$ cat config.mk
export PLATFORM = asap7
export DESIGN_NAME = mux_4to1_rr_arbiter
export DESIGN_NICKNAME = d
export VERILOG_FILES = /design/src/rtl/mux_4to1_rr_arbiter.sv
export SDC_FILE = /design/constraint.sdc
export NUM_CORES = 1
export LEC_CHECK = 0
export ABC_AREA = 0
export BUFFER_PORTS_ARGS = -buffer_cell BUFx2_ASAP7_75t_R
export CAP_MARGIN = 0
export CORE_ASPECT_RATIO = 1.4
export CORE_MARGIN = 0.75
export CORE_UTILIZATION = 45
export CORNER = BC
export CTS_BUF_LIST = BUFx4_ASAP7_75t_R BUFx8_ASAP7_75t_R BUFx16f_ASAP7_75t_R
export DETAILED_ROUTE_END_ITERATION = 8
export PLACE_DENSITY_LB_ADDON = 0.2
export SYNTH_ARGS = -nofsm -noshare
export SYNTH_HDL_FRONTEND = slang
export SYNTH_SLANG_ARGS = --single-unit
export TNS_END_PERCENT = 30
$ cat constraint.sdc
# times in ps, capacitances in fF
create_clock -name clk -period 250 [get_ports clk]
set_input_delay 62.5 -clock clk [delete_from_list [all_inputs] [get_ports clk]]
set_output_delay 62.5 -clock clk [all_outputs]
set_load 1 [all_outputs]
$ cat src/rtl/mux_4to1_rr_arbiter.sv
// rtl/mux_4to1_rr_arbiter.sv - round-robin burst arbiter driving a shared 4:1 valid/ready mux
// Optional beat limit per grant: define MUX_ARB_BURST_LIMIT_EN.
module mux_4to1_rr_arbiter #(
  parameter int WIDTH     = 4,
  parameter int MAX_BURST = 8
) (
  input  logic               clk,
  input  logic               rst_n,
  input  logic [3:0]         req_valid,
  input  logic [4*WIDTH-1:0] req_data,
  input  logic [3:0]         req_last,
  output logic [3:0]         req_ready,
  output logic               out_valid,
  output logic [WIDTH-1:0]   out_data,
  output logic               out_last,
  input  logic               out_ready,
  output logic [1:0]         sel,
  output logic [3:0]         grant,
  output logic               burst_cut
);

  localparam logic [0:0] ST_IDLE  = 1'b0;
  localparam logic [0:0] ST_GRANT = 1'b1;

  logic [0:0] state;
  logic [1:0] ptr;
  logic [1:0] pick;
  logic [1:0] idx;
  logic       any_valid;
  logic       xfer;
  logic       cut_now;
  logic       end_burst;

  // Scan from the highest offset down so the requester nearest ptr wins.
  always_comb begin
    any_valid = |req_valid;
    pick      = ptr;
    idx       = ptr;
    for (int k = 3; k >= 0; k--) begin
      idx = ptr + 2'(k);
      if (req_valid[idx]) pick = idx;
    end
  end

  assign out_valid = (|grant) & req_valid[sel];
  assign out_data  = req_data[int'(sel)*WIDTH +: WIDTH];
  assign out_last  = (|grant) & req_last[sel];
  assign req_ready = {4{out_ready}} & grant;
  assign xfer      = out_valid & out_ready;
  assign end_burst = xfer & (out_last | cut_now);

`ifdef MUX_ARB_BURST_LIMIT_EN
  logic [7:0] beat_cnt;

  assign cut_now = ~out_last & ((beat_cnt + 8'd1) == 8'(MAX_BURST));

  always_ff @(posedge clk or negedge rst_n) begin
    if (!rst_n) begin
      beat_cnt  <= 8'd0;
      burst_cut <= 1'b0;
    end else begin
      burst_cut <= xfer & cut_now;
      if (end_burst) beat_cnt <= 8'd0;
      else if (xfer) beat_cnt <= beat_cnt + 8'd1;
    end
  end
`else
  assign cut_now   = 1'b0;
  assign burst_cut = 1'b0;
`endif

  always_ff @(posedge clk or negedge rst_n) begin
    if (!rst_n) begin
      state <= ST_IDLE;
      ptr   <= 2'd0;
      sel   <= 2'd0;
      grant <= 4'b0000;
    end else begin
      case (state)
        ST_IDLE: begin
          if (any_valid) begin
            sel   <= pick;
            grant <= 4'b0001 << pick;
            state <= ST_GRANT;
          end
        end
        default: begin
          if (end_burst) begin
            state <= ST_IDLE;
            ptr   <= sel + 2'd1;
            grant <= 4'b0000;
          end
        end
      endcase
    end
  end

endmodule

==> summary.txt, run 1 <==
Peak Freq: 4010 MHz
Worst Setup EP: out_data[0]
# Max-Cap Violations: 0
Layout cell share with drive strength beyond 1: 0.570
Final Hold Violating Endpoints: 0
TritonCTS clock tree: built
Setup crit end kind: output pin
H-tree levels: 1
Avg WL per Cell: 1.44 um
Startpoint Class: register
CTS Hold Buffers Added: 0
Fin crit share: 0.997
Setup violations, final: 0
Vias/cell: 5.87
Core occupancy in the finished layout: 0.650
Yosys warnings: 1
Syn avg cell area: 0.117 um2
Clock Pin Slew Worst Setup and Hold Paths: 11 ps
Vias in the first global route: 1192
Compound-cell area share of the yosys netlist: 0.331
Critical Path Max Stage Delay: 49 ps
Hold Worst Slack: 24.1 ps
Ant. Diodes: 0
Reg2Reg Setup Slack: 46 ps
Critical Path RT: 188 ps
Total die area: 48.0 um2
Die width: 6.07 um
First-pass GRT wire length: 500 um
Simple-gate portion of the synthesized area: 0.277
Initial Util: 0.468
RR Startpoint: sel[1]$_DFFE_PN0P_
Final wirelength: 303 um
Worst-Margin Slew: 56.2 ps
DRC: 0
Area grow syn2layout: 38.9%
FF+latch count, synth: 9
Total gr overflow: 0
Drt initial violations: 24
Syn Inst Count: 113
Cell taking the most area after synthesis: DFFASRHQNx1
Leakage: 10.7 nW
Adder-cell area share of the yosys netlist: 0
Final Max Tran Viols: 0
Clock latency at the later pin of the worst-skew pair: 36 ps
I/O pin cnt: 44
Setup Skew: 1.05 ps
Sink Count: 9
Die Ht: 7.90 um
Post-DP HPWL: 246 um
Unrepaired setup endpoints after global routing: yes
Power Density: 29000 mW/mm2
Hold WC Path Type: input port to asynchronous set/reset pin
Placed cell areas: 17.4 um2
WP data arrival: 187 ps
Status: finished clean
R2r endpoint: grant[3]$_DFFE_PN0P_
Routability congestion estimate: 0.506
XOR/XNOR Fraction of Synth Area: 0.0122
Unique masters post-synth: 30
Reg2reg path depth: 6
Total GRT Usage: 0.0831
Share of the synthesized area in the top cell type: 0.259
Largest cells by area after synthesis: DFFASRHQNx1, AND2x2, OA211x2
CP max stage cell: DFFASRHQNx1
# nets final: 193
CTS root buffer: BUFx4
Critical path cell sequence: BUFx3, AND2x2, AO21x1, OR2x4, OA21x2, BUFx2
Relative slew margins: 0.824
Vias post-DR: 1239
Post-Syn Area: 13.2 um2
CTS Buf Count: 3
Crit path max fanout: 8
Sequential area share after synthesis: 0.259
Post-route cell area: 18.3 um2
Max Buffers Root-to-Sink: 2
Cells after DPL: 204
Minimum clock period: 249 ps
Crit Path Category: register to output pin
Pin count of the biggest net entering global routing: 12
Detailed Routing Iterations Pass 1: 3
Port bufs: 42
Std-Cell Rows: 23
Worst IR drop on VDD: 0.0125 V
Post-DRT Antenna Nets: 0
Core area: 28.2 um2
Largest family of logic cells by synthesized area: compound AO/OA/AOI/OAI gates
Post-Layout Cell Count: 211
Setup crit start: sel[0]$_DFFE_PN0P_
## state kept, by name, indices dropped and copies added, names as in the netlist
signal	cells
sel	2
ptr	2
state	1
grant	4
## kinds of logic after synthesis
group | after synthesis
AO/OA/AOI/OAI | 39
AND/OR/NAND/NOR | 39
buffers and inverters | 23
flip-flops | 9
other | 2
XOR/XNOR | 1
## Yosys cell counts (all sizes together)
cell type,n
AND4,2
OA21,6
AO222,1
TIEHI,1
OR4,1
OA222,1
AOI21,2
AND3,1
DFFASRHQN,9
AND2,12
NOR2,3
OAI21,2
TIELO,1
NAND2,6
AO22,3
OA211,8
AO21,14
NOR3,1
OR2,7
INV,15
XOR2,1
OA22,1
OR3,6
BUF,8
AOI211,1
## power breakdown
part / leakage [nW] / switching, mW / internal, mW / total (mW)
registers: 1.00 / 0.0238 / 0.0768 / 0.101
clock network: 0.304 / 0.0208 / 0.0379 / 0.0588
logic: 9.35 / 0.158 / 0.213 / 0.372
total: 10.7 / 0.203 / 0.328 / 0.531
## area by class of cell
class	count	area [um2]
Clock buffer	4	0.408
Fill cell	180	9.86
Inverter	15	0.758
Multi-Input combinational cell	79	8.22
Sequential cell	9	3.41
Tap cell	46	1.34
Tie cell	10	0.437
Timing Repair Buffer	48	3.73
## per-stage QoR
step / power, mW / setup TNS (ps) / setup slack (ps)
CTS: 0.519 / 0 / 1.50
finish: 0.531 / 0 / 0.726
global route: 0.552 / -19.1 / -4.41
global placement: 0.445 / 0 / 30.6
floorplan: 0.382 / 0 / 25.3
detailed placement: 0.448 / 0 / 29.6
## layer usage
metal,global-route usage,routed length (um),vias up
M6,0,0,0
M2,0.165,93,647
M1,-,-,479
M7,0,0,-
M3,0.173,155,81
M5,0.0419,26,0
M4,0.0249,28,32
## placed cells by master, fill, tap and decap left out, drive strengths merged, types with 2 or more instances in the layout
master,synthesis,final
AND2,12,12
AND4,2,2
AO21,14,14
AO22,3,3
AOI21,2,2
BUF,8,52
DFFASRHQN,9,9
INV,15,15
NAND2,6,6
NOR2,3,3
OA21,6,6
OA211,8,8
OAI21,2,2
OR2,7,7
OR3,6,6
TIEHI,1,9
## critical path: cells and delay by family (launching register included)
kind,cells,cell delay (ps)
flip-flops,1,49
AND/OR/NAND/NOR,2,38
buffers and inverters,2,37
AO/OA/AOI/OAI,2,27
## worst min path at each step
stage	start	end	slack, ps	depth (start not counted)
4_1_cts	rst_n	ptr[0]$_DFFE_PN0P_	24	1
5_1_grt	rst_n	ptr[1]$_DFFE_PN0P_	24	1
3_3_place_gp	ptr[0]$_DFFE_PN0P_	ptr[0]$_DFFE_PN0P_	47	1
3_5_place_dp	ptr[0]$_DFFE_PN0P_	ptr[0]$_DFFE_PN0P_	48	1
2_1_floorplan	ptr[0]$_DFFE_PN0P_	ptr[0]$_DFFE_PN0P_	44	1
6_report	rst_n	ptr[0]$_DFFE_PN0P_	24	1
## timing repair
item | 4_1_cts | 5_1_grt
setup endpoints to repair | 2 | 5
pin swaps | 0 | 1
resized for setup | 0 | 5
setup buffers | 3 | 0
Note: power is estimated with default switching activity, not from simulation.
==> run 2, diff against run 1 <==
--- a/config.mk
+++ b/config.mk
@@ -10,10 +10,11 @@
 export CAP_MARGIN = 0
 export CORE_ASPECT_RATIO = 1.4
 export CORE_MARGIN = 0.75
-export CORE_UTILIZATION = 45
+export CORE_UTILIZATION = 49
 export CORNER = BC
 export CTS_BUF_LIST = BUFx4_ASAP7_75t_R BUFx8_ASAP7_75t_R BUFx16f_ASAP7_75t_R
 export DETAILED_ROUTE_END_ITERATION = 8
+export MAX_ROUTING_LAYER = M5
 export PLACE_DENSITY_LB_ADDON = 0.2
 export SYNTH_ARGS = -nofsm -noshare
 export SYNTH_HDL_FRONTEND = slang
==> summary.txt, run 2 (synthesis gave the netlist of run 1 again) <==
Critical Path Max Stage Delay: 50 ps
Sink Count: 9
Vias post-DR: 1182
Final wirelength: 294 um
Setup crit end kind: output pin
Wire length on M3: 150 um
DR WL M4: 24 um
TNS Setup: -1.35 ps
Die Ht: 7.64 um
Failing checks: negative setup slack
TritonCTS clock tree: built
# Max-Cap Violations: 0
Post-DRT Antenna Nets: 0
Avg WL per Cell: 1.41 um
Ant. Diodes: 0
Sequential Area: 3.41 um2
RR Startpoint: sel[0]$_DFFE_PN0P_
Vias/cell: 5.68
Worst IR drop on VDD: 0.0137 V
Fin crit share: 1.00
Die width: 5.88 um
Crit Path Category: register to output pin
CTS root buffer: BUFx4
Initial Util: 0.507
Clock Pin Slew Worst Setup and Hold Paths: 11 ps
Total GRT Usage: 0.111
Post-route cell area: 18.0 um2
Layout cell share with drive strength beyond 1: 0.567
I/O pin cnt: 44
Vias in the first global route: 1206
CTS Hold Buffers Added: 0
Delay-heaviest family, CP: flip-flops
Final Max Tran Viols: 0
Routability congestion estimate: 0.573
Hold WC Path Type: input port to asynchronous set/reset pin
Std-Cell Rows: 22
Power Density: 28600 mW/mm2
Pin count of the biggest net entering global routing: 14
Final Hold Violating Endpoints: 0
CTS Buf Count: 3
# nets final: 192
Detailed Routing Iterations Pass 1: 2
Max Used Layer: M5
Setup Skew: 1.11 ps
# fillers: 153
Post-DP HPWL: 240 um
Total gr overflow: 0
Most flop-heavy register: grant
PnR worst setup slack: -0.936 ps
Critical path cell sequence: BUFx6f, AND2x2, AO21x1, OR2x4, OA21x2, BUFx2
Unrepaired setup endpoints after global routing: yes
WP buf/inv: 2
Peak Freq: 3990 MHz
Critical Path RT: 188 ps
Overall power: 0.515 mW
Max Buffers Root-to-Sink: 2
Area grow syn2layout: 36.8%
Clock latency at the later pin of the worst-skew pair: 35 ps
Setup violations, final: 3
Minimum clock period: 251 ps
Core area: 26.0 um2
Drt initial violations: 26
Total die area: 44.9 um2
Top Registers: grant (4), ptr (2), sel (2)
H-tree levels: 1
Leakage: 10.4 nW
Placed cell areas: 17.3 um2
Relative slew margins: 0.820
Most frequent cells in the layout: BUFx2, INVx1, AND2x2, AO21x1
Most common cell after layout, fill and taps aside: BUFx2
Area of the multi-input gates: 8.16 um2
WP data arrival: 188 ps
Reg2Reg Setup Slack: 42 ps
Status: complete, but fails checks
Startpoint Class: register
Worst-Margin Slew: 57.5 ps
Setup crit start: sel[0]$_DFFE_PN0P_
Largest register FFs: 4
M2 Routed Length: 98 um
First-pass GRT wire length: 501 um
CP max stage cell: DFFASRHQNx1
DRC: 0
Port bufs: 42
Crit path max fanout: 13
## run 2: layout make-up
cell class	count	share of cell area
Multi-Input combinational cell	79	0.453
Timing Repair Buffer	47	0.198
Sequential cell	9	0.189
Tap cell	44	0.0711
Inverter	15	0.0420
Tie cell	10	0.0243
Clock buffer	4	0.0226
## run 2: what timing repair did
item,4_1_cts,5_1_grt
setup buffers,3,0
setup endpoints to repair,6,6
endpoints found under the hold margin,0,0
resized for setup,2,1
## run 2: power by group
| group | internal (mW) | switching [mW] | total (mW) |
|---|---|---|---|
| registers | 0.0768 | 0.0223 | 0.0991 |
| clock network | 0.0379 | 0.0202 | 0.0581 |
| logic | 0.203 | 0.155 | 0.358 |
## run 2: metrics by stage
| step | std cells | util | hold WS, ps | setup slack (ps) |
|---|---|---|---|---|
| floorplan | 121 | - | 43.7 | 25.3 |
| global placement | 201 | 0.666 | 46.3 | 28.9 |
| detailed placement | 201 | 0.666 | 46.6 | 27.3 |
| CTS | 208 | 0.694 | 25.4 | -0.938 |
| global route | 208 | 0.694 | 26.6 | -6.43 |
| finish | 208 | 0.694 | 26.2 | -0.936 |
## run 2: final timing paths
| kind | endpoint | cells after the start |
|---|---|---|
| worst max-delay path | out_data[0] | 6 |
| worst min-delay path | ptr[1]$_DFFE_PN0P_ | 1 |
| worst max register to register | grant[1]$_DFFE_PN0P_ | 6 |
| worst min register to register | ptr[0]$_DFFE_PN0P_ | 1 |
| max in group asynchronous | grant[0]$_DFFE_PN0P_ | 1 |
| min in group clk | ptr[0]$_DFFE_PN0P_ | 1 |
## run 2: per-layer routing
layer  track usage  up-vias
M1               -      477
M2           0.173      611
M3           0.178       67
M4          0.0200       27
M5          0.0434        0
M6               -        0
M7               -        -
==> run 3, diff against run 2 <==
--- a/config.mk
+++ b/config.mk
@@ -10,7 +10,7 @@
 export CAP_MARGIN = 0
 export CORE_ASPECT_RATIO = 1.4
 export CORE_MARGIN = 0.75
-export CORE_UTILIZATION = 49
+export CORE_UTILIZATION = 35
 export CORNER = BC
 export CTS_BUF_LIST = BUFx4_ASAP7_75t_R BUFx8_ASAP7_75t_R BUFx16f_ASAP7_75t_R
 export DETAILED_ROUTE_END_ITERATION = 8
==> summary.txt, run 3 (synthesis gave the netlist of run 1 again) <==
# Max-Cap Violations: 0
Critical Path RT: 188 ps
Largest register FFs: 4
Final Hold Violating Endpoints: 0
Area grow syn2layout: 39.1%
Wire length on M3: 145 um
CTS root buffer: BUFx4
M2 Routed Length: 98 um
Std-Cell Rows: 26
Final Max Tran Viols: 0
Reg2reg path depth: 6
Startpoint Class: register
# fillers: 215
Detailed Routing Iterations Pass 1: 2
Vias in the first global route: 1214
# nets final: 193
Clock Pin Slew Worst Setup and Hold Paths: 11 ps
Port bufs: 42
Ant. Diodes: 0
Vias post-DR: 1167
P_sw: 0.199 mW
Final wirelength: 288 um
Power Density: 28000 mW/mm2
TNS Setup: 0 ps
Most frequent cells in the layout: BUFx2, INVx1, AND2x2, AO21x1
Status: finished clean
Gate power share: 0.711
WP data arrival: 180 ps
TritonCTS clock tree: built
Avg WL per Cell: 1.33 um
Crit path max fanout: 18
RR Startpoint: sel[1]$_DFFE_PN0P_
Die width: 6.69 um
CTS Hold Buffers Added: 0
DR WL M4: 19 um
Die Ht: 8.76 um
Core area: 36.0 um2
Total gr overflow: 0
Power Internal: 0.314 mW
Fin crit share: 0.969
DRC: 0
Pin count of the biggest net entering global routing: 19
Top Registers: grant (4), ptr (2), sel (2)
Drt initial violations: 24
R2r endpoint: grant[3]$_DFFE_PN0P_
Minimum clock period: 242 ps
H-tree levels: 1
Clock power share: 0.099
Post-DRT Antenna Nets: 0
First-pass GRT wire length: 489 um
Total die area: 58.6 um2
Total GRT Usage: 0.0832
Overall power: 0.513 mW
CTS Buf Count: 3
Vias/cell: 5.38
Setup violations, final: 0
Leakage: 10.4 nW
Switching Fraction: 0.388
Unrepaired setup endpoints after global routing: no
Sink Count: 9
Initial Util: 0.366
Relative slew margins: 0.841
Clock latency at the later pin of the worst-skew pair: 35 ps
Post-DP HPWL: 241 um
Layout cell share with drive strength beyond 1: 0.576
Max Buffers Root-to-Sink: 2
Most common cell after layout, fill and taps aside: BUFx2
Setup crit end kind: output pin
Routability congestion estimate: 0.498
Setup Skew: 1.16 ps
Peak Freq: 4130 MHz
I/O pin cnt: 44
Hold WC Path Type: input port to asynchronous set/reset pin
Crit Path Category: register to output pin
Worst IR drop on VDD: 0.00937 V
Reg2Reg Setup Slack: 46 ps
Sequential share of power: 0.190
Worst-Margin Slew: 50.8 ps
Most flop-heavy register: grant
run 3: cell types whose count changed in the layout (fill, tap and decap cells not counted), sizes merged:
cell | before | now
INV | 15 | 16
run 3: worst max-delay path by stage:
| stage | slack [ps] | cells after the start | to | startpoint |
|---|---|---|---|---|
| floorplan | 25 | 7 | out_data[0] | sel[0]$_DFFE_PN0P_ |
| global placement | 30 | 4 | out_last | sel[1]$_DFFE_PN0P_ |
| detailed placement | 30 | 4 | out_last | sel[1]$_DFFE_PN0P_ |
| CTS | 5 | 6 | out_data[3] | sel[0]$_DFFE_PN0P_ |
| global route | 0.6 | 6 | out_last | sel[1]$_DFFE_PN0P_ |
| finish | 8 | 6 | out_data[3] | sel[0]$_DFFE_PN0P_ |
run 3: final cells by class:
type                    instances  area [um2]  share of cell area
flip-flops and latches          9        3.41               0.186
well taps                      52        1.52              0.0827
clock buffers                   3       0.306              0.0167
tie cells                      10       0.437              0.0239
multi-input cells              79        8.16               0.446
inverters                      15       0.787              0.0430
repair buffers                 48        3.65               0.199
clock inverters                 1      0.0583             0.00318
run 3: what timing repair did:
item                                    CTS  global route
gates cloned                              0             0
gates resized for setup                   1             1
setup buffers                             4             0
endpoints found under the setup margin    6             4
run 3: critical path, stage by stage, from the launching register on:
cell and delay (ps):
DFFASRHQNx1 42, BUFx6f 22, AND2x2 18, AO21x1 15, OR2x4 21, OA21x2 12, BUFx2 13
run 3: metrics by stage:
stage	cells	hold WS [ps]	setup slack [ps]	utilization	cell area (um2)
CTS	217	25.5	5.40	0.509	18.3
floorplan	121	43.7	25.3	-	13.5
global placement	209	47.2	30.1	0.488	17.6
finish	217	25.5	7.81	0.509	18.3
global route	217	25.0	0.565	0.509	18.3
detailed placement	209	48.5	29.7	0.488	17.6
run 3: power groups by stage:
stage                     clock [mW]  combinational, mW  sequential (mW)
after floorplan                    0              0.288           0.0943
after global placement             0              0.336            0.108
after detailed placement           0              0.338            0.109
after CTS                     0.0511              0.366           0.0975
after global routing          0.0547              0.383           0.0994
final                         0.0508              0.365           0.0974
run 3: per-layer routing:
metal,share of wire,global-route usage,up-vias
M1,-,-,479
M2,0.34,0.122,586
M3,0.50,0.133,65
M4,0.066,0.0217,37
M5,0.083,0.0327,0
M6,0,-,0
M7,0,-,-
